This run uses the ASAP7 PDK with modified .lib files. The gates' delay, capacitance and power values were changed, so the results differ from those of the original ASAP7. The other PDK files (.lef, .gds, wire RC) are unchanged.

<file path="config.mk">
export PLATFORM = asap7
export DESIGN_NAME = hdlc_rx_channel
export DESIGN_NICKNAME = d
export VERILOG_FILES = /design/src/rtl/hdlc_rx_channel.sv
export SDC_FILE = /design/constraint.sdc
export NUM_CORES = 1
export LEC_CHECK = 0
export ABC_AREA = 0
export BUFFER_PORTS_ARGS = -buffer_cell BUFx2_ASAP7_75t_R
export CORE_ASPECT_RATIO = 1.25
export CORE_MARGIN = 3
export CORE_UTILIZATION = 40
export CORNER = WC
export CTS_BUF_LIST = BUFx8_ASAP7_75t_R
export DETAILED_ROUTE_END_ITERATION = 7
export GPL_TIMING_DRIVEN = 0
export PLACE_DENSITY = 0.66
export SYNTH_ARGS = -nofsm -noshare
export SYNTH_HDL_FRONTEND = slang
export SYNTH_SLANG_ARGS = --single-unit
export WC_NLDM_LIB_FILES = /design/modified/asap7sc7p5t_AO_RVT_SS_nldm_211120.lib /design/modified/asap7sc7p5t_INVBUF_RVT_SS_nldm_220122.lib /design/modified/asap7sc7p5t_OA_RVT_SS_nldm_211120.lib /design/modified/asap7sc7p5t_SIMPLE_RVT_SS_nldm_211120.lib /design/modified/asap7sc7p5t_SEQ_RVT_SS_nldm_220123.lib
</file>
<file path="constraint.sdc">
# times in ps, capacitances in fF
create_clock -name Clk -period 380 [get_ports Clk]
set_input_delay 19 -clock Clk [delete_from_list [all_inputs] [get_ports Clk]]
set_output_delay 19 -clock Clk [all_outputs]
set_load 10 [all_outputs]
</file>
<file path="src/rtl/hdlc_rx_channel.sv">
// -----------------------------------------------------------------------------
// hdlc_rx_channel
//
// Serial front end of the HDLC receiver. Samples one line bit per clock while
// RxEN is high, detects flags and aborts on the raw stream, removes inserted
// zeros from the delayed stream and assembles destuffed bits into bytes
// (LSB first) for the downstream Rx controller.
//
// Optional feature macro: HDLC_RX_FCS_CHECK_EN
//   defined   : CRC-CCITT (reflected, init 16'hFFFF) over all destuffed frame
//               bits; Rx_FCSErr flags a residue other than 16'hF0B8.
//   undefined : no CRC logic, Rx_FCSErr is tied low.
//
// Parameters
//   FLAG_PATTERN    raw flag octet compared against the delay line
//   ABORT_ONES      consecutive raw ones that abort a frame (7..15)
//
// Ports
//   Clk             in   system clock, rising edge
//   Rst             in   asynchronous reset, active-low
//   Rx              in   serial receive bit
//   RxEN            in   receive enable; low forces IDLE and clears counters
//   Rx_Data         out  last assembled byte, held until the next one
//   Rx_NewByte      out  1-cycle strobe, Rx_Data valid in the same cycle
//   Rx_FlagDetect   out  1-cycle strobe, flag seen
//   Rx_FrameStart   out  1-cycle strobe, frame opened or restarted
//   Rx_FrameEnd     out  1-cycle strobe, closing flag of a non-empty frame
//   Rx_Misaligned   out  with Rx_FrameEnd: destuffed bit count not a multiple of 8
//   Rx_AbortSignal  out  1-cycle strobe, abort while in a frame
//   Rx_FCSErr       out  with Rx_FrameEnd: FCS residue mismatch
// -----------------------------------------------------------------------------
module hdlc_rx_channel #(
    parameter logic [7:0]  FLAG_PATTERN = 8'h7E,
    parameter int unsigned ABORT_ONES   = 7
) (
    input  logic       Clk,
    input  logic       Rst,
    input  logic       Rx,
    input  logic       RxEN,
    output logic [7:0] Rx_Data,
    output logic       Rx_NewByte,
    output logic       Rx_FlagDetect,
    output logic       Rx_FrameStart,
    output logic       Rx_FrameEnd,
    output logic       Rx_Misaligned,
    output logic       Rx_AbortSignal,
    output logic       Rx_FCSErr
);

    localparam logic [3:0] ABORT_CNT = 4'(ABORT_ONES);

    typedef enum logic {
        ST_IDLE  = 1'b0,
        ST_FRAME = 1'b1
    } state_t;

    state_t     r_state;
    state_t     w_state_next;

    logic [7:0] r_dly;        // raw delay line, newest bit at [7]
    logic [3:0] r_guard;      // flag bits still draining out of the delay line
    logic [3:0] r_ones_raw;   // run of raw ones, for abort detection
    logic [3:0] r_ones_dst;   // run of delayed data ones, for destuffing
    logic [2:0] r_bitcnt;     // destuffed bits modulo 8
    logic       r_has_data;   // at least one destuffed bit in this frame
    logic [7:0] r_asm;        // byte assembler, LSB first

    logic [7:0] w_dly_next;
    logic       w_dbit;
    logic       w_flag;
    logic [3:0] w_ones_raw_next;
    logic       w_in_data;
    logic       w_stuffed;
    logic       w_accept;
    logic       w_byte_done;
    logic [7:0] w_asm_next;
    logic [2:0] w_bitcnt_next;
    logic       w_has_data_next;
    logic       w_frame_start;
    logic       w_frame_end;
    logic       w_abort;
    logic       w_fcs_bad;

    assign w_dly_next      = {Rx, r_dly[7:1]};
    assign w_dbit          = r_dly[0];
    assign w_flag          = RxEN && (w_dly_next == FLAG_PATTERN);
    assign w_ones_raw_next = Rx ? ((r_ones_raw == 4'hF) ? r_ones_raw : r_ones_raw + 4'd1) : 4'd0;

    // The bit leaving the delay line is data only inside a frame and only once
    // the flag that opened it has fully drained (guard back to zero).
    assign w_in_data       = RxEN && (r_state == ST_FRAME) && (r_guard == 4'd0);
    assign w_stuffed       = w_in_data && !w_dbit && (r_ones_dst == 4'd5);
    assign w_accept        = w_in_data && !w_stuffed;
    assign w_byte_done     = w_accept && (r_bitcnt == 3'd7);
    assign w_asm_next      = {w_dbit, r_asm[7:1]};
    assign w_bitcnt_next   = w_accept ? r_bitcnt + 3'd1 : r_bitcnt;
    assign w_has_data_next = r_has_data || w_accept;

    // -------------------------------------------------------------------------
    // Frame FSM
    // -------------------------------------------------------------------------
    always_ff @(posedge Clk or negedge Rst) begin
        if (!Rst) begin
            r_state <= ST_IDLE;
        end else begin
            r_state <= w_state_next;
        end
    end

    always_comb begin
        w_state_next  = r_state;
        w_frame_start = 1'b0;
        w_frame_end   = 1'b0;
        w_abort       = 1'b0;
        if (!RxEN) begin
            w_state_next = ST_IDLE;
        end else begin
            case (r_state)
                ST_IDLE: begin
                    if (w_flag) begin
                        w_state_next  = ST_FRAME;
                        w_frame_start = 1'b1;
                    end
                end
                ST_FRAME: begin
                    if (w_flag) begin
                        // The bit accepted on this same edge still belongs to
                        // the closing frame, hence the _next view.
                        w_frame_start = 1'b1;
                        w_frame_end   = w_has_data_next;
                    end else if (w_ones_raw_next == ABORT_CNT) begin
                        w_state_next = ST_IDLE;
                        w_abort      = 1'b1;
                    end
                end
                default: w_state_next = ST_IDLE;
            endcase
        end
    end

    // -------------------------------------------------------------------------
    // Optional FCS check
    // -------------------------------------------------------------------------
`ifdef HDLC_RX_FCS_CHECK_EN
    logic [15:0] r_crc;
    logic [15:0] w_crc_next;

    always_comb begin
        w_crc_next = r_crc;
        if (w_accept) begin
            w_crc_next = {1'b0, r_crc[15:1]} ^ ((r_crc[0] ^ w_dbit) ? 16'h8408 : 16'h0000);
        end
    end

    always_ff @(posedge Clk or negedge Rst) begin
        if (!Rst) begin
            r_crc <= 16'hFFFF;
        end else if (RxEN) begin
            // Re-seeding on a restart happens after the closing check has
            // used w_crc_next, so back-to-back frames share the flag cleanly.
            r_crc <= w_frame_start ? 16'hFFFF : w_crc_next;
        end
    end

    assign w_fcs_bad = (w_crc_next != 16'hF0B8);
`else
    assign w_fcs_bad = 1'b0;
`endif

    // -------------------------------------------------------------------------
    // Delay line, destuffing, byte assembly and output strobes
    // -------------------------------------------------------------------------
    always_ff @(posedge Clk or negedge Rst) begin
        if (!Rst) begin
            r_dly          <= 8'h00;
            r_guard        <= 4'd0;
            r_ones_raw     <= 4'd0;
            r_ones_dst     <= 4'd0;
            r_bitcnt       <= 3'd0;
            r_has_data     <= 1'b0;
            r_asm          <= 8'h00;
            Rx_Data        <= 8'h00;
            Rx_NewByte     <= 1'b0;
            Rx_FlagDetect  <= 1'b0;
            Rx_FrameStart  <= 1'b0;
            Rx_FrameEnd    <= 1'b0;
            Rx_Misaligned  <= 1'b0;
            Rx_AbortSignal <= 1'b0;
            Rx_FCSErr      <= 1'b0;
        end else if (!RxEN) begin
            // Delay line, assembler and last byte are held; everything that
            // counts toward a frame starts over.
            r_guard        <= 4'd0;
            r_ones_raw     <= 4'd0;
            r_ones_dst     <= 4'd0;
            r_bitcnt       <= 3'd0;
            r_has_data     <= 1'b0;
            Rx_NewByte     <= 1'b0;
            Rx_FlagDetect  <= 1'b0;
            Rx_FrameStart  <= 1'b0;
            Rx_FrameEnd    <= 1'b0;
            Rx_Misaligned  <= 1'b0;
            Rx_AbortSignal <= 1'b0;
            Rx_FCSErr      <= 1'b0;
        end else begin
            r_dly      <= w_dly_next;
            r_ones_raw <= w_ones_raw_next;

            if (w_flag) begin
                r_guard <= 4'd8;
            end else if (r_guard != 4'd0) begin
                r_guard <= r_guard - 4'd1;
            end

            if (w_accept) begin
                r_asm <= w_asm_next;
            end
            if (w_byte_done) begin
                Rx_Data <= w_asm_next;
            end

            if (w_flag || w_abort) begin
                r_ones_dst <= 4'd0;
                r_bitcnt   <= 3'd0;
                r_has_data <= 1'b0;
            end else begin
                if (w_in_data) begin
                    // A dropped stuffed zero also ends the run of ones.
                    r_ones_dst <= w_dbit ? ((r_ones_dst == 4'hF) ? r_ones_dst : r_ones_dst + 4'd1) : 4'd0;
                end
                r_bitcnt   <= w_bitcnt_next;
                r_has_data <= w_has_data_next;
            end

            Rx_NewByte     <= w_byte_done;
            Rx_FlagDetect  <= w_flag;
            Rx_FrameStart  <= w_frame_start;
            Rx_FrameEnd    <= w_frame_end;
            Rx_Misaligned  <= w_frame_end && (w_bitcnt_next != 3'd0);
            Rx_AbortSignal <= w_abort;
            Rx_FCSErr      <= w_frame_end && w_fcs_bad;
        end
    end

endmodule

</file>
<file path="asap7_excerpts/config.mk">
# Excerpt of asap7/config.mk
# A value set with ?= is a default, which the design's own settings replace.
export DONT_USE_CELLS          = *x1p*_ASAP7* *xp*_ASAP7*
export DONT_USE_CELLS          += SDF* ICG*
export MIN_ROUTING_LAYER       ?= M2
export MIN_CLK_ROUTING_LAYER   ?= M4
export MAX_ROUTING_LAYER       ?= M7
</file>
<file path="asap7_excerpts/tech.lef">
# Excerpt of asap7/lef/asap7_tech_1x_201209.lef
LAYER M1
  TYPE ROUTING ;
  DIRECTION VERTICAL ;
  PITCH 0.036 ;
  WIDTH 0.018 ;
END M1
LAYER M2
  TYPE ROUTING ;
  DIRECTION HORIZONTAL ;
  WIDTH 0.018 ;
  PITCH 0.045 0.036 ;
END M2
LAYER M3
  TYPE ROUTING ;
  DIRECTION VERTICAL ;
  PITCH 0.036 ;
  WIDTH 0.018 ;
END M3
LAYER M4
  TYPE ROUTING ;
  DIRECTION HORIZONTAL ;
  PITCH 0.048 ;
  WIDTH 0.024 ;
END M4
LAYER M5
  TYPE ROUTING ;
  DIRECTION VERTICAL ;
  PITCH 0.048 ;
  WIDTH 0.024 ;
END M5
LAYER M6
  TYPE ROUTING ;
  DIRECTION HORIZONTAL ;
  PITCH 0.064 ;
  WIDTH 0.032 ;
END M6
LAYER M7
  TYPE ROUTING ;
  DIRECTION VERTICAL ;
  PITCH 0.064 ;
  WIDTH 0.032 ;
  TYPE ROUTING ;
  DIRECTION VERTICAL ;
END M7
# Excerpt of asap7/lef/asap7sc7p5t_28_R_1x_220121a.lef
SITE asap7sc7p5t
  CLASS CORE ;
  SIZE 0.054 BY 0.270 ;
END asap7sc7p5t
</file>
<file path="asap7_excerpts/setRC.tcl">
# Excerpt of asap7/setRC.tcl
# Resistance in kohm and capacitance in fF, per um of wire. Final timing uses extracted values instead.
set_layer_rc -layer M2 -resistance 4.62311E-02 -capacitance 1.84542E-01
set_layer_rc -layer M3 -resistance 3.63251E-02 -capacitance 1.53955E-01
set_layer_rc -layer M4 -resistance 2.03083E-02 -capacitance 1.89434E-01
set_layer_rc -layer M5 -resistance 1.93005E-02 -capacitance 1.71593E-01
set_layer_rc -layer M6 -resistance 1.18619E-02 -capacitance 1.76146E-01
set_layer_rc -layer M7 -resistance 1.25311E-02 -capacitance 1.47030E-01
set_wire_rc -signal -resistance 3.23151E-02 -capacitance 1.73323E-01
set_wire_rc -clock -resistance 5.13971E-02 -capacitance 1.44549E-01
</file>
<file path="asap7_excerpts/modified/cells.lib">
/* Modified .lib (not the original ASAP7 values) */
/* An excerpt, not the whole library; the values are the modified ones that the flow read. It holds,
   for a selection of cell families, the type with the most instances after synthesis (run 1). Some
   cells of the worst setup path after layout (run 1) are included. Delay tables are given for some
   arcs of that path, cut to the rows and columns near its slews and loads. The other tables are
   samples, cut to their first index points. Units and nominal conditions, the same in each file,
   are given once. Everything else is left out. */
/* /design/modified/asap7sc7p5t_AO_RVT_SS_nldm_211120.lib (modified) */
library (asap7sc7p5t_AO_RVT_SS_nldm_211120) {
  delay_model : table_lookup;
  capacitive_load_unit (1,ff);
  leakage_power_unit : "1pW";
  time_unit : "1ps";
  voltage_unit : "1V";
  input_threshold_pct_fall : 50;
  input_threshold_pct_rise : 50;
  nom_voltage : 0.63;
  output_threshold_pct_fall : 50;
  output_threshold_pct_rise : 50;
  slew_lower_threshold_pct_fall : 10;
  slew_lower_threshold_pct_rise : 10;
  slew_upper_threshold_pct_fall : 90;
  slew_upper_threshold_pct_rise : 90;
  lu_table_template (delay_template_7x7_x1) {
    variable_1 : input_net_transition;
    variable_2 : total_output_net_capacitance;
  }
  power_lut_template (power_template_7x7_x1) {
    variable_1 : input_transition_time;
    variable_2 : total_output_net_capacitance;
  }
  cell (AOI21x1_ASAP7_75t_R) {
    area : 0.11664;
    leakage_power () {
      value : 1356.58;
    }
    pin (Y) {
      direction : output;
      function : "(!A1 * !B) + (!A2 * !B)";
      max_capacitance : 23.04;
      timing () {
        related_pin : "A1";
        timing_sense : negative_unate;
        timing_type : combinational;
        cell_rise (delay_template_7x7_x1) {
          index_1 ("5, 10");
          index_2 ("0.36, 0.72");
          values ( \
            "9.03337, 10.877", \
            "9.92505, 11.7821" \
          );
        }
      }
      internal_power () {
        related_pin : "B";
        when : "(!A1 * !A2)";
        rise_power (power_template_7x7_x1) {
          index_1 ("5, 10, 20");
          index_2 ("0.36, 0.72, 1.44");
          values ( \
            "0.240782, 0.243731, 0.246599", \
            "0.236633, 0.238196, 0.242255", \
            "0.231844, 0.233383, 0.235176" \
          );
        }
      }
    }
    pin (A1) {
      direction : input;
      capacitance : 0.700026;
    }
    pin (A2) {
      direction : input;
      capacitance : 0.602039;
    }
    pin (B) {
      direction : input;
      capacitance : 0.725118;
    }
  }
}
/* /design/modified/asap7sc7p5t_INVBUF_RVT_SS_nldm_220122.lib (modified) */
library (asap7sc7p5t_INVBUF_RVT_SS_nldm_211120) {
  lu_table_template (delay_template_7x7_x1) {
    variable_1 : input_net_transition;
    variable_2 : total_output_net_capacitance;
  }
  cell (BUFx2_ASAP7_75t_R) {
    area : 0.0729;
    leakage_power () {
      value : 1999.05;
    }
    pin (Y) {
      direction : output;
      function : "A";
      max_capacitance : 92.16;
    }
    pin (A) {
      direction : input;
      capacitance : 0.501435;
    }
  }
  cell (BUFx3_ASAP7_75t_R) {
    area : 0.08748;
    pin (Y) {
      direction : output;
      function : "A";
      max_capacitance : 92.16;
      timing () {
        related_pin : "A";
        timing_sense : positive_unate;
        timing_type : combinational;
        cell_rise (delay_template_7x7_x1) {
          index_1 ("10, 20, 40, 80");
          index_2 ("1.44, 2.88, 5.76, 11.52, 23.04");
          values ( \
            "18.9417, 21.9864, 27.4167, 37.6656, 57.7605", \
            "21.9859, 25.0105, 30.4332, 40.6786, 60.7758", \
            "27.4174, 30.4767, 35.8751, 46.1132, 66.2374", \
            "35.2758, 38.4614, 44.0024, 54.3188, 74.3712" \
          );
        }
      }
    }
    pin (A) {
      direction : input;
      capacitance : 0.58183;
    }
  }
  cell (INVx1_ASAP7_75t_R) {
    area : 0.04374;
    leakage_power () {
      value : 388.937;
    }
    pin (Y) {
      direction : output;
      function : "!A";
      max_capacitance : 46.08;
      timing () {
        related_pin : "A";
        timing_sense : negative_unate;
        timing_type : combinational;
        cell_rise (delay_template_7x7_x1) {
          index_1 ("5, 10, 20");
          index_2 ("0.72, 1.44, 2.88");
          values ( \
            "8.44563, 12.4298, 20.2969", \
            "9.94968, 13.9613, 21.8374", \
            "12.9285, 17.0245, 24.9183" \
          );
        }
      }
    }
    pin (A) {
      direction : input;
      capacitance : 0.497739;
    }
  }
}
/* /design/modified/asap7sc7p5t_OA_RVT_SS_nldm_211120.lib (modified) */
library (asap7sc7p5t_OA_RVT_SS_nldm_211120) {
  lu_table_template (delay_template_7x7_x1) {
    variable_1 : input_net_transition;
    variable_2 : total_output_net_capacitance;
  }
  cell (OA21x2_ASAP7_75t_R) {
    area : 0.10206;
    leakage_power () {
      value : 1796.89;
    }
    pin (Y) {
      direction : output;
      function : "(A1 * B) + (A2 * B)";
      max_capacitance : 92.16;
      timing () {
        related_pin : "A2";
        timing_sense : positive_unate;
        timing_type : combinational;
        cell_rise (delay_template_7x7_x1) {
          index_1 ("10, 20");
          index_2 ("1.44, 2.88, 5.76");
          values ( \
            "30.515, 36.2037, 46.1229", \
            "33.7359, 39.3668, 49.2676" \
          );
        }
      }
    }
    pin (A1) {
      direction : input;
      capacitance : 0.374494;
    }
    pin (A2) {
      direction : input;
      capacitance : 0.396335;
    }
    pin (B) {
      direction : input;
      capacitance : 0.388074;
    }
  }
}
/* /design/modified/asap7sc7p5t_SIMPLE_RVT_SS_nldm_211120.lib (modified) */
library (asap7sc7p5t_SIMPLE_RVT_SS_nldm_211120) {
  lu_table_template (delay_template_7x7_x1) {
    variable_1 : input_net_transition;
    variable_2 : total_output_net_capacitance;
  }
  power_lut_template (power_template_7x7_x1) {
    variable_1 : input_transition_time;
    variable_2 : total_output_net_capacitance;
  }
  cell (AND3x1_ASAP7_75t_R) {
    area : 0.08748;
    leakage_power () {
      value : 1764.13;
    }
    pin (Y) {
      direction : output;
      function : "(A * B * C)";
      max_capacitance : 46.08;
      timing () {
        related_pin : "C";
        timing_sense : positive_unate;
        timing_type : combinational;
        cell_rise (delay_template_7x7_x1) {
          index_1 ("10, 20, 40, 80");
          index_2 ("0.72, 1.44, 2.88");
          values ( \
            "29.0117, 33.8475, 42.2499", \
            "30.7159, 35.5294, 43.9282", \
            "33.8117, 38.6439, 47.0255", \
            "38.8198, 43.7873, 52.3937" \
          );
        }
      }
      internal_power () {
        related_pin : "C";
        rise_power (power_template_7x7_x1) {
          index_1 ("5, 10, 20");
          index_2 ("0.72, 1.44");
          values ( \
            "0.111464, 0.115606", \
            "0.108804, 0.112854", \
            "0.105098, 0.108892" \
          );
        }
      }
    }
    pin (A) {
      direction : input;
      capacitance : 0.499288;
    }
    pin (B) {
      direction : input;
      capacitance : 0.465131;
    }
    pin (C) {
      direction : input;
      capacitance : 0.464412;
    }
  }
  cell (AND4x1_ASAP7_75t_R) {
    area : 0.10206;
    pin (Y) {
      direction : output;
      function : "(A * B * C * D)";
      max_capacitance : 46.08;
      timing () {
        related_pin : "B";
        timing_sense : positive_unate;
        timing_type : combinational;
        cell_rise (delay_template_7x7_x1) {
          index_1 ("80, 160");
          index_2 ("1.44, 2.88, 5.76");
          values ( \
            "52.6884, 61.8957, 78.0635", \
            "63.1501, 72.5159, 88.9536" \
          );
        }
      }
    }
    pin (A) {
      direction : input;
      capacitance : 0.503286;
    }
    pin (B) {
      direction : input;
      capacitance : 0.464956;
    }
    pin (C) {
      direction : input;
      capacitance : 0.461651;
    }
    pin (D) {
      direction : input;
      capacitance : 0.479098;
    }
  }
  cell (NAND2x1_ASAP7_75t_R) {
    area : 0.08748;
    leakage_power () {
      value : 1050.5;
    }
    pin (Y) {
      direction : output;
      function : "(!A) + (!B)";
      max_capacitance : 46.08;
      timing () {
        related_pin : "A";
        timing_sense : negative_unate;
        timing_type : combinational;
        cell_rise (delay_template_7x7_x1) {
          index_1 ("5, 10");
          index_2 ("0.72, 1.44");
          values ( \
            "15.0962, 19.883", \
            "16.7544, 21.5823" \
          );
        }
      }
    }
    pin (A) {
      direction : input;
      capacitance : 0.721421;
    }
    pin (B) {
      direction : input;
      capacitance : 0.721066;
    }
  }
  cell (NOR2x1_ASAP7_75t_R) {
    area : 0.08748;
    leakage_power () {
      value : 1041.45;
    }
    pin (Y) {
      direction : output;
      function : "(!A * !B)";
      max_capacitance : 46.08;
      timing () {
        related_pin : "A";
        timing_sense : negative_unate;
        timing_type : combinational;
        cell_rise (delay_template_7x7_x1) {
          index_1 ("5, 10");
          index_2 ("0.72, 1.44");
          values ( \
            "11.9924, 15.9915", \
            "13.396, 17.4248" \
          );
        }
      }
    }
    pin (A) {
      direction : input;
      capacitance : 0.893195;
    }
    pin (B) {
      direction : input;
      capacitance : 0.907871;
    }
  }
  cell (OR2x2_ASAP7_75t_R) {
    area : 0.08748;
    leakage_power () {
      value : 1556.13;
    }
    pin (Y) {
      direction : output;
      function : "(A) + (B)";
      max_capacitance : 92.16;
      timing () {
        related_pin : "A";
        timing_sense : positive_unate;
        timing_type : combinational;
        cell_rise (delay_template_7x7_x1) {
          index_1 ("5, 10");
          index_2 ("1.44, 2.88");
          values ( \
            "17.2281, 20.7324", \
            "18.4717, 21.9727" \
          );
        }
      }
    }
    pin (A) {
      direction : input;
      capacitance : 0.430461;
    }
    pin (B) {
      direction : input;
      capacitance : 0.443007;
    }
  }
  cell (TIEHIx1_ASAP7_75t_R) {
    area : 0.04374;
    leakage_power () {
      value : 0.643256;
    }
    pin (H) {
      direction : output;
      function : "1";
    }
  }
}
/* /design/modified/asap7sc7p5t_SEQ_RVT_SS_nldm_220123.lib (modified) */
library (asap7sc7p5t_SEQ_RVT_SS_nldm_220123) {
  lu_table_template (delay_template_7x7) {
    variable_1 : input_net_transition;
    variable_2 : total_output_net_capacitance;
  }
  power_lut_template (passive_power_template_7x1) {
    variable_1 : input_transition_time;
  }
  cell (DFFASRHQNx1_ASAP7_75t_R) {
    area : 0.37908;
    leakage_power () {
      value : 2202.41;
    }
    pin (QN) {
      direction : output;
      function : "IQN";
      max_capacitance : 46.08;
      timing () {
        related_pin : "CLK";
        timing_sense : non_unate;
        timing_type : rising_edge;
        cell_rise (delay_template_7x7) {
          index_1 ("5, 10, 20");
          index_2 ("2.88, 5.76");
          values ( \
            "87.322, 107.405", \
            "88.9895, 109.072", \
            "92.3445, 112.427" \
          );
        }
      }
    }
    pin (CLK) {
      direction : input;
      capacitance : 0.325487;
      internal_power () {
        when : "(!D * !RESETN * !SETN * !QN)";
        rise_power (passive_power_template_7x1) {
          index_1 ("5, 10, 20");
          values ( \
            "0.220759, 0.219124, 0.216534" \
          );
        }
      }
    }
    pin (D) {
      direction : input;
      capacitance : 0.395858;
    }
    pin (RESETN) {
      direction : input;
      capacitance : 0.528019;
    }
    pin (SETN) {
      direction : input;
      capacitance : 0.769807;
    }
    ff (IQN,IQNN) {
      clear : "!SETN";
      clocked_on : "CLK";
      next_state : "!D";
      preset : "!RESETN";
    }
  }
}
</file>
# results with the modified .lib
; ---- Use of the excerpt's cells after synthesis (run 1)
[synth_cell_usage]
columns = cell_type, count, area_um2
row1 = DFFASRHQNx1, 45, 17.059
row2 = INVx1, 28, 1.225
row3 = AOI21x1, 20, 2.333
row4 = AND3x1, 18, 1.575
row5 = BUFx2, 16, 1.166
row6 = AND4x1, 15, 1.531
row7 = OA21x2, 14, 1.429
row8 = NAND2x1, 12, 1.050
row9 = BUFx3, 5, 0.437
row10 = NOR2x1, 5, 0.437
row11 = OR2x2, 5, 0.437
row12 = TIEHIx1, 1, 0.044
row13 = other types (16), 38, 4.505
row14 = all cells, 222, 33.228

; ---- Worst setup path after layout (run 1), arc by arc
; Loads are pin plus wire capacitance. Wire resistance can move a delay away from a plain table lookup.
[layout_launch]
path_kind = reg-to-reg
launch_clk_at_ps = 53.0
[layout_path_arcs]
columns = cell_type, arc, edges, input_wire_delay_ps, input_transition_ps, load_fF, cell_delay_ps, t_out_ps
row1 = DFFASRHQNx1, CLK -> QN, rise -> rise, 0.0, 17.6, 4.83, 104.8, 157.8
row2 = AND4x1, B -> Y, rise -> rise, 0.6, 83.0, 2.07, 57.0, 215.5
row3 = AND3x1, C -> Y, rise -> rise, 0.2, 35.6, 1.89, 40.5, 256.2
row4 = BUFx3, A -> Y, rise -> rise, 0.1, 30.1, 6.62, 34.3, 290.7
row5 = AND3x1, C -> Y, rise -> rise, 0.3, 31.5, 0.48, 30.9, 321.9
row6 = OA21x2, A2 -> Y, rise -> rise, 0.0, 14.8, 0.68, 29.1, 351.0
row7 = BUFx3, A -> Y, rise -> rise, 0.1, 13.5, 0.53, 18.1, 369.1
[layout_path_end]
arrival_ps = 369.2
required_time_ps = 408.4
slack_ps = 39.3

# results with the modified .lib
==> metrics.md, run 1 <==
| Metric | Value |
|---|---|
| Outcome | complete, no violations |
| Tot GR Track Use | 2.892% |
| FF-to-FF setup slack | 39 ps |
| Max-cap violations | 0 |
| TritonCTS clock tree | built |
| CP Capture Type | flip-flop |
| Total Power | 203.3 uW |
| Synthesized cell area | 33.23 um2 |
| PwrDens | 5122 nW/um2 |
| Final min period | 340.7 ps |
| HPWL after DPL | 402.2 um |
| Seq/Total Area, Yosys | 51.34% |
| Area grow syn2layout | 19.44% |
| Unrepaired setup endpoints after global routing | no |
| Routed vias/inst | 5.694 |
| Worst slew pin tran | 194.0 ps |
| Wire per inst | 1.460 um |
| Largest cells by area after synthesis | DFFASRHQNx1, AOI21x1, AND3x1, AND4x1, OA21x2 |
| Layout cell share with drive strength beyond 1 | 26.80% |
| Core Box Area | 78.73 um2 |
| FF-to-FF path depth | 6 |
| Worst-skew pair later-pin latency | 53 ps |
| Detailed Route Iter0 Violations | 42 |
| Achievable Freq | 2.935 GHz |
| Via Count | 2067 |
| Die H | 16.19 um |
| Final Cycle Share | 89.67% |
| Starting Density | 42.20% |
| Critical path class | flip-flop to flip-flop |
| Setup violators final | 0 |
| Pint | 160.4 uW |
| Synth Register Bits | 45 |
| Hold_buf cts | 1 |
| IO Port Bufs | 17 |
| VDD IR max | 2042 uV |
| TNS Setup | 0 ps |
| CTS Buffer Depth | 2 |
| DRT Pass-1 Iters | 2 |
| Crit path cell chain | AND4x1, AND3x1, BUFx3, AND3x1, OA21x2, BUFx3 |
| Gr ovfl total | 0 |
| Top_reg_cell synth | DFFASRHQNx1 |
| Vias in the first global route | 1865 |
| Fillcell total | 423 |
| Crit Path Max Fanout | 10 |
| Share of the synthesized area in the top cell type | 51.34% |
| Post_cts resized | 0 |
| Final Net Count | 295 |
| Routed Antenna Nets | 0 |
| Top cell type by total area after synthesis | DFFASRHQNx1 |
| CTS Sinks | 45 |
| First-pass GRT wire length | 888 um |
| Worst Path Arrival | 369 ps |
| # DRC | 0 |
| Relative slew slack | 39.39% |
| Ports | 19 |
| Sw Pwr | 42.57 uW |
| H-tree levels | 2 |
| Synth warnings | 1 |
| Hold Violations, Final | 0 |
| Post-Route WL | 530 um |
| Clock slew at reported path FFs | 18 ps |
| Die W | 14.15 um |
| Most common cell in the synthesized netlist | DFFASRHQNx1 |
| Static Leak | 0.3443 uW |
| Critical path launch point type | flip-flop |
| CTS root buf | BUFx8 |
| Number of setup buffers added after CTS | 0 |
| Post-layout util | 50.41% |
| # diodes | 0 |
| Register share of total power | 44.2% |
| Placer Congestion | 0.5092 |
| Inserted Clock Buffers | 5 |
| Largest net degree at the start of global routing | 46 |
| Number of distinct library cells after synthesis | 28 |
| Max incr delay on CP | 105 ps |
| Combinational fraction of design power | 10.4% |
| Post-Synthesis Cells | 222 |
| Synth top cells by count | DFFASRHQNx1, INVx1, AOI21x1 |
| Max Slew Vio Count | 0 |
| Sw Share | 20.94% |
| Worst Skew | 2.306 ps |
| Ys async rst share | 100.0% |
| CP required | 408 ps |
| Rows | 36 |
| Min-delay worst type | primary input to async pin |
| Post-Syn Area per Cell | 0.1497 um2 |
| Die area | 229.1 um2 |
| Crit path max-delay cell type | DFFASRHQNx1 |
| Power share of the clock group | 45.4% |
## sequential cells by signal (all words and copies together) (netlist names)
signal and cells:
Rx_Data 8, Rx_FlagDetect 1, r_ones_dst 4, Rx_FrameEnd 1, r_guard 4, Rx_Misaligned 1
r_dly 8, r_asm 7, r_bitcnt 3, r_ones_raw 4, Rx_NewByte 1, r_state 1
r_has_data 1, Rx_AbortSignal 1
## layout make-up
cell class	instances	area, um2	share of cell area (%)
plain buffers	24	2.012	5.070
clock buffers	6	1.050	2.645
clock inverters	1	0.07290	0.1837
inverters	29	1.283	3.233
multi-input cells	122	12.79	32.22
flip-flops and latches	45	17.06	42.98
well taps	72	2.100	5.290
tie cells	46	2.012	5.070
repair buffers	18	1.312	3.306
## critical path, delay by kind of cell (launching register included)
| family | cells | cell delay, ps |
|---|---|---|
| buf+inv | 2 | 52 |
| compound gates | 1 | 29 |
| simple gates | 3 | 128 |
| flops | 1 | 105 |
## stage by stage
stage	hold slack, ps	area, um2	cells	setup slack (ps)
6_report	3.466	39.69	363	39.26
4_1_cts	6.989	39.69	363	38.21
3_3_place_gp	49.64	38.49	355	41.08
2_1_floorplan	-6.423	35.15	266	58.01
3_5_place_dp	50.57	38.49	355	42.19
5_1_grt	10.37	39.69	363	28.43
## final timing paths
path,from,end
worst max-delay path,r_guard[0],r_bitcnt[0]
worst min-delay path,Rst,Rx_Data[6]
worst max register to register,r_guard[0],r_bitcnt[0]
worst min register to register,Rx_Data[3],Rx_Data[3]
max in group asynchronous,Rst,r_ones_dst[0]
min in group Clk,RxEN,r_dly[6]
## layout by cell type, fill, tap and decap left out, types with 12 or more instances in the layout
| cell type | count |
|---|---|
| INVx1 | 28 |
| AOI21x1 | 20 |
| OA21x2 | 14 |
| NAND2x1 | 12 |
| DFFASRHQNx1 | 45 |
| TIEHIx1 | 45 |
| AND4x1 | 15 |
| AND3x1 | 18 |
| BUFx2 | 34 |
## power by group through the flow
stage / clock, uW / combinational (uW) / sequential [uW]
global placement: 0 / 20.8 / 91.4
detailed placement: 0 / 20.9 / 91.5
finish: 92.3 / 21.1 / 89.9
global route: 97.3 / 22.9 / 90.1
floorplan: 0 / 17.1 / 90.9
CTS: 93.8 / 21.2 / 89.9
## cells by family (layout without fill, tap and decap cells)
group	Yosys count	in the layout	synth area share, %
AND/OR/NAND/NOR	74	74	21.24
buffers and inverters	53	78	9.917
AO/OA/AOI/OAI	48	48	17.24
flip-flops	45	45	51.34
other	2	46	0.2633
## per-layer routing
layer | vias up | GRT usage, % | wire length (um)
M6 | 0 | 0 | 0
M7 | - | 0 | 0
M4 | 12 | 1.115 | 35
M1 | 833 | - | -
M2 | 1164 | 6.631 | 222
M5 | 0 | 0.7264 | 10
M3 | 58 | 5.598 | 262
(Power assumes the default switching activity.)
==> run 2, diff against run 1 <==
--- a/config.mk
+++ b/config.mk
@@ -11,7 +11,6 @@
 export CORE_MARGIN = 3
 export CORE_UTILIZATION = 40
 export CORNER = WC
-export CTS_BUF_LIST = BUFx8_ASAP7_75t_R
 export DETAILED_ROUTE_END_ITERATION = 7
 export GPL_TIMING_DRIVEN = 0
 export PLACE_DENSITY = 0.66
# results with the modified .lib
==> metrics.md, run 2 (synthesis gave the netlist of run 1 again) <==
| Metric | Value |
|---|---|
| CP Capture Type | flip-flop |
| Placer Congestion | 0.5092 |
| Most frequent cells in the layout | DFFASRHQNx1, TIEHIx1, BUFx2, INVx1, AOI21x1 |
| Largest registers | Rx_Data x8, r_dly x8, r_asm x7 |
| Min-delay worst type | primary input to async pin |
| Unrepaired setup endpoints after global routing | no |
| FF-to-FF path depth | 6 |
| Max-cap violations | 0 |
| TritonCTS clock tree | built |
| Starting Density | 42.20% |
| Tot GR Track Use | 2.901% |
| Multi-input logic area | 12.79 um2 |
| Static Leak | 0.3338 uW |
| Final WS setup | 37.08 ps |
| Max Slew Vio Count | 0 |
| Critical path class | flip-flop to flip-flop |
| Clock slew at reported path FFs | 41 ps |
| H-tree levels | 2 |
| Worst Skew | 5.431 ps |
| Largest net degree at the start of global routing | 46 |
| CTS Buffer Depth | 2 |
| HPWL after DPL | 402.2 um |
| CTS Sinks | 45 |
| Area grow syn2layout | 18.52% |
| IO Port Bufs | 17 |
| # DRC | 0 |
| CTS root buf | BUFx2 |
| Crit Path Max Fanout | 10 |
| Ports | 19 |
| Worst-skew pair later-pin latency | 61 ps |
| Pre-CTS setup slack | 42.19 ps |
| Post-Route WL | 534 um |
| Final min period | 342.9 ps |
| Final Cycle Share | 90.24% |
| DRT Pass-1 Iters | 2 |
| Number of setup buffers added after CTS | 0 |
| Routed Antenna Nets | 0 |
| Via Count | 2094 |
| Core Box Area | 78.73 um2 |
| Hold Violations, Final | 0 |
| Wire per inst | 1.455 um |
| Gr ovfl total | 0 |
| Rows | 36 |
| Worst slew pin tran | 194.6 ps |
| Die H | 16.19 um |
| Achievable Freq | 2.916 GHz |
| Inserted Clock Buffers | 5 |
| Critical path launch point type | flip-flop |
| VDD IR max | 1317 uV |
| First-pass GRT wire length | 894 um |
| # diodes | 0 |
| Outcome | complete, no violations |
| TNS Setup | 0 ps |
| CP required | 421 ps |
| Total Power | 159.4 uW |
| Routed vias/inst | 5.706 |
| Setup violators final | 0 |
| Hold_ws | 2.211 ps |
| Post-layout util | 50.02% |
| Storage cell area | 17.06 um2 |
| Die area | 229.1 um2 |
| Detailed Route Iter0 Violations | 29 |
| Die W | 14.15 um |
| Final Net Count | 299 |
| Relative slew slack | 39.18% |
| PwrDens | 4048 nW/um2 |
| Vias in the first global route | 1893 |
| Layout cell share with drive strength beyond 1 | 27.80% |
| Fillcell total | 427 |
| Worst Path Arrival | 384 ps |
## run 2: changes by cell type in the layout (fill, tap and decap cells not counted)
cell   delta
BUFx3     +1
BUFx8     -6
BUFx2     +9
## run 2: worst max-delay path, stage by stage, from the launching register on
cell and delay [ps]:
DFFASRHQNx1 112, AND4x1 57, AND3x1 41, BUFx3 34, AND3x1 31, OA21x2 29
BUFx3 18
## run 2: path summary, 6_finish.rpt
path / to / slack (ps) / startpoint
min in group Clk: r_dly[6] / 12 / RxEN
worst max-delay path: r_bitcnt[0] / 37 / r_guard[0]
max in group asynchronous: r_dly[1] / 326 / Rst
worst max register to register: r_bitcnt[0] / 37 / r_guard[0]
worst min register to register: Rx_Data[3] / 64 / Rx_Data[3]
worst min-delay path: Rx_Data[6] / 2 / Rst
## run 2: power breakdown
part           internal (uW)  leakage (uW)  total [uW]  switching, uW
clock                   20.9       0.00708        48.6           27.8
combinational           11.2         0.267        21.9           10.4
sequential              85.9        0.0594        88.9           2.98
total                    118         0.334         159           41.1
## run 2: routing by layer
layer  routed length, um  up-vias  share of wire (%)  track usage [%]
M1                     -      841                  -                -
M2                   225     1180                 42            6.600
M3                   263       62                 49            5.663
M6                     0        0                  0                0
M5                     9        0                1.7           0.6745
M7                     0        -                  0                0
M4                    35       11                6.6            1.167
## run 2: what timing repair did
action                                 4_1_cts  5_1_grt
endpoints found under the hold margin       52        1
hold buffers                                 4        1
resized for setup                            0        0
## run 2: stage by stage
| step | std cells | instance area (um2) |
|---|---|---|
| after floorplan | 266 | 35.15 |
| after global placement | 355 | 38.49 |
| after detailed placement | 355 | 38.49 |
| after CTS | 366 | 39.31 |
| after global routing | 367 | 39.38 |
| final | 367 | 39.38 |
## run 2: cell type report
cell class / instances / share of cell area (%)
well taps: 72 / 5.331
flip-flops and latches: 45 / 43.32
plain buffers: 24 / 5.109
repair buffers: 22 / 4.073
clock buffers: 6 / 1.148
inverters: 29 / 3.258
tie cells: 46 / 5.109
clock inverters: 1 / 0.1851
multi-input cells: 122 / 32.47
==> run 3, diff against run 2 <==
--- a/config.mk
+++ b/config.mk
@@ -11,6 +11,7 @@
 export CORE_MARGIN = 3
 export CORE_UTILIZATION = 40
 export CORNER = WC
+export CTS_BUF_LIST = BUFx4_ASAP7_75t_R BUFx8_ASAP7_75t_R BUFx16f_ASAP7_75t_R
 export DETAILED_ROUTE_END_ITERATION = 7
 export GPL_TIMING_DRIVEN = 0
 export PLACE_DENSITY = 0.66
# results with the modified .lib
==> metrics.md, run 3 (synthesis gave the netlist of run 1 again) <==
| Metric | Value |
|---|---|
| Hold Violations, Final | 0 |
| Static Leak | 0.3385 uW |
| Critical Path Start | r_guard[0] |
| Gr ovfl total | 0 |
| Number of setup buffers added after CTS | 0 |
| CP Capture Type | flip-flop |
| Clock slew at reported path FFs | 26 ps |
| H-tree levels | 2 |
| Crit path max-delay cell type | DFFASRHQNx1 |
| Die area | 229.1 um2 |
| Max-cap violations | 0 |
| First-pass GRT wire length | 894 um |
| Crit path cell chain | AND4x1, AND3x1, BUFx3, AND3x1, OA21x2, BUFx3 |
| CP delay by family, top | simple AND/OR/NAND/NOR gates |
| CTS Buffer Depth | 2 |
| Fillcell total | 425 |
| Worst flop-to-flop path endpoint | r_bitcnt[0] |
| FF-to-FF setup slack | 38 ps |
| Crit path to | r_bitcnt[0] |
| Relative slew slack | 39.06% |
| VDD IR max | 1604 uV |
| DRT Pass-1 Iters | 2 |
| Crit Path Max Fanout | 10 |
| Most frequent cells in the layout | DFFASRHQNx1, TIEHIx1, BUFx2, INVx1, AOI21x1 |
| FF-to-FF path depth | 6 |
| Final WS setup | 38.20 ps |
| Max incr delay on CP | 108 ps |
| Max Slew Vio Count | 0 |
| Largest registers | Rx_Data x8, r_dly x8, r_asm x7 |
| Wire per inst | 1.456 um |
| Inserted Clock Buffers | 5 |
| Final Cycle Share | 89.95% |
| Worst hold stages | 3 |
| Worst slew pin tran | 195.0 ps |
| Setup violators final | 0 |
| PwrDens | 4505 nW/um2 |
| Via Count | 2101 |
| Ports | 19 |
| TNS Setup | 0 ps |
| Final min period | 341.8 ps |
| Multi-input logic area | 12.79 um2 |
| IO Port Bufs | 17 |
| CTS Sinks | 45 |
| Core Box Area | 78.73 um2 |
| Worst R2R Start | r_guard[0] |
| Die W | 14.15 um |
| Final Net Count | 298 |
| Die H | 16.19 um |
| Vias in the first global route | 1894 |
| Routed Antenna Nets | 0 |
| WP depth | 6 |
| Placer Congestion | 0.5092 |
| Tot GR Track Use | 2.901% |
| Largest net degree at the start of global routing | 46 |
| Storage cell area | 17.06 um2 |
| # diodes | 0 |
| Worst Path Arrival | 382 ps |
| Critical path launch point type | flip-flop |
| Min-delay worst type | primary input to flip-flop |
| Achievable Freq | 2.926 GHz |
| CTS root buf | BUFx4 |
| Post-Route WL | 533 um |
| Layout cell share with drive strength beyond 1 | 27.55% |
| Detailed Route Iter0 Violations | 27 |
| Outcome | complete, no violations |
| Critical path class | flip-flop to flip-flop |
| TritonCTS clock tree | built |
| HPWL after DPL | 402.2 um |
| Starting Density | 42.20% |
| Routed vias/inst | 5.740 |
| Pre-CTS setup slack | 42.19 ps |
| Buffers plus inverters on the worst setup path | 2 |
| # DRC | 0 |
| Worst-skew pair later-pin latency | 63 ps |
| Worst Skew | 3.644 ps |
| Area grow syn2layout | 19.00% |
| Rows | 36 |
| Unrepaired setup endpoints after global routing | no |
| CP required | 420 ps |
==> run 3: cell types whose count changed in the layout (fill, tap and decap cells not counted) <==
| cell | previous run | this run |
|---|---|---|
| BUFx2 | 43 | 37 |
| BUFx4 | 0 | 5 |
| BUFx3 | 6 | 5 |
| BUFx8 | 0 | 1 |
==> run 3: cell type report <==
cell class	instances	share of cell area, %
flip-flops and latches	45	43.14
multi-input cells	122	32.34
well taps	72	5.310
plain buffers	24	5.088
tie cells	46	5.088
repair buffers	21	3.872
inverters	29	3.245
clock buffers	6	1.733
clock inverters	1	0.1844
==> run 3: worst min-delay path by stage <==
stage,from,endpoint
2_1_floorplan,Rst,Rx_AbortSignal
3_3_place_gp,Rx,r_ones_raw[0]
3_5_place_dp,Rx,r_ones_raw[0]
4_1_cts,Rx,Rx_AbortSignal
5_1_grt,Rx,Rx_AbortSignal
6_report,Rx,Rx_AbortSignal
==> run 3: repair_timing <==
action	in CTS	in global routing
resized for setup	0	0
endpoints found under the hold margin	52	0
setup endpoints to repair	0	0
hold buffers	4	0
==> run 3: stage by stage <==
stage	total power, uW	hold slack, ps	cell area, um2	cells	util [%]
2_1_floorplan	108.1	-6.423	35.15	266	-
3_3_place_gp	112.2	49.64	38.49	355	48.89
3_5_place_dp	112.4	50.57	38.49	355	48.89
4_1_cts	179.7	4.080	39.54	366	50.22
5_1_grt	184.5	3.273	39.54	366	50.22
6_report	178.1	6.446	39.54	366	50.22
==> run 3: per-layer routing <==
metal,wire length (um),part of all wire [%],GRT usage (%)
M2,224,42,6.600
M3,264,50,5.663
M4,35,6.6,1.167
M5,9,1.7,0.6745
M6,0,0,0
M7,0,0,0
==> run 3: power by group <==
| part | leakage [uW] | total [uW] | internal, uW | switching [uW] |
|---|---|---|---|---|
| clock | 0.0128 | 67.0 | 38.7 | 28.3 |
| combinational | 0.266 | 21.7 | 11.0 | 10.4 |
| sequential | 0.0594 | 89.4 | 86.4 | 2.99 |
==> run 3: worst reg2reg max path, stage delays in order, from the launching register on <==
cell and delay, ps:
DFFASRHQNx1 108, AND4x1 58, AND3x1 41, BUFx3 35
AND3x1 31, OA21x2 29, BUFx3 18
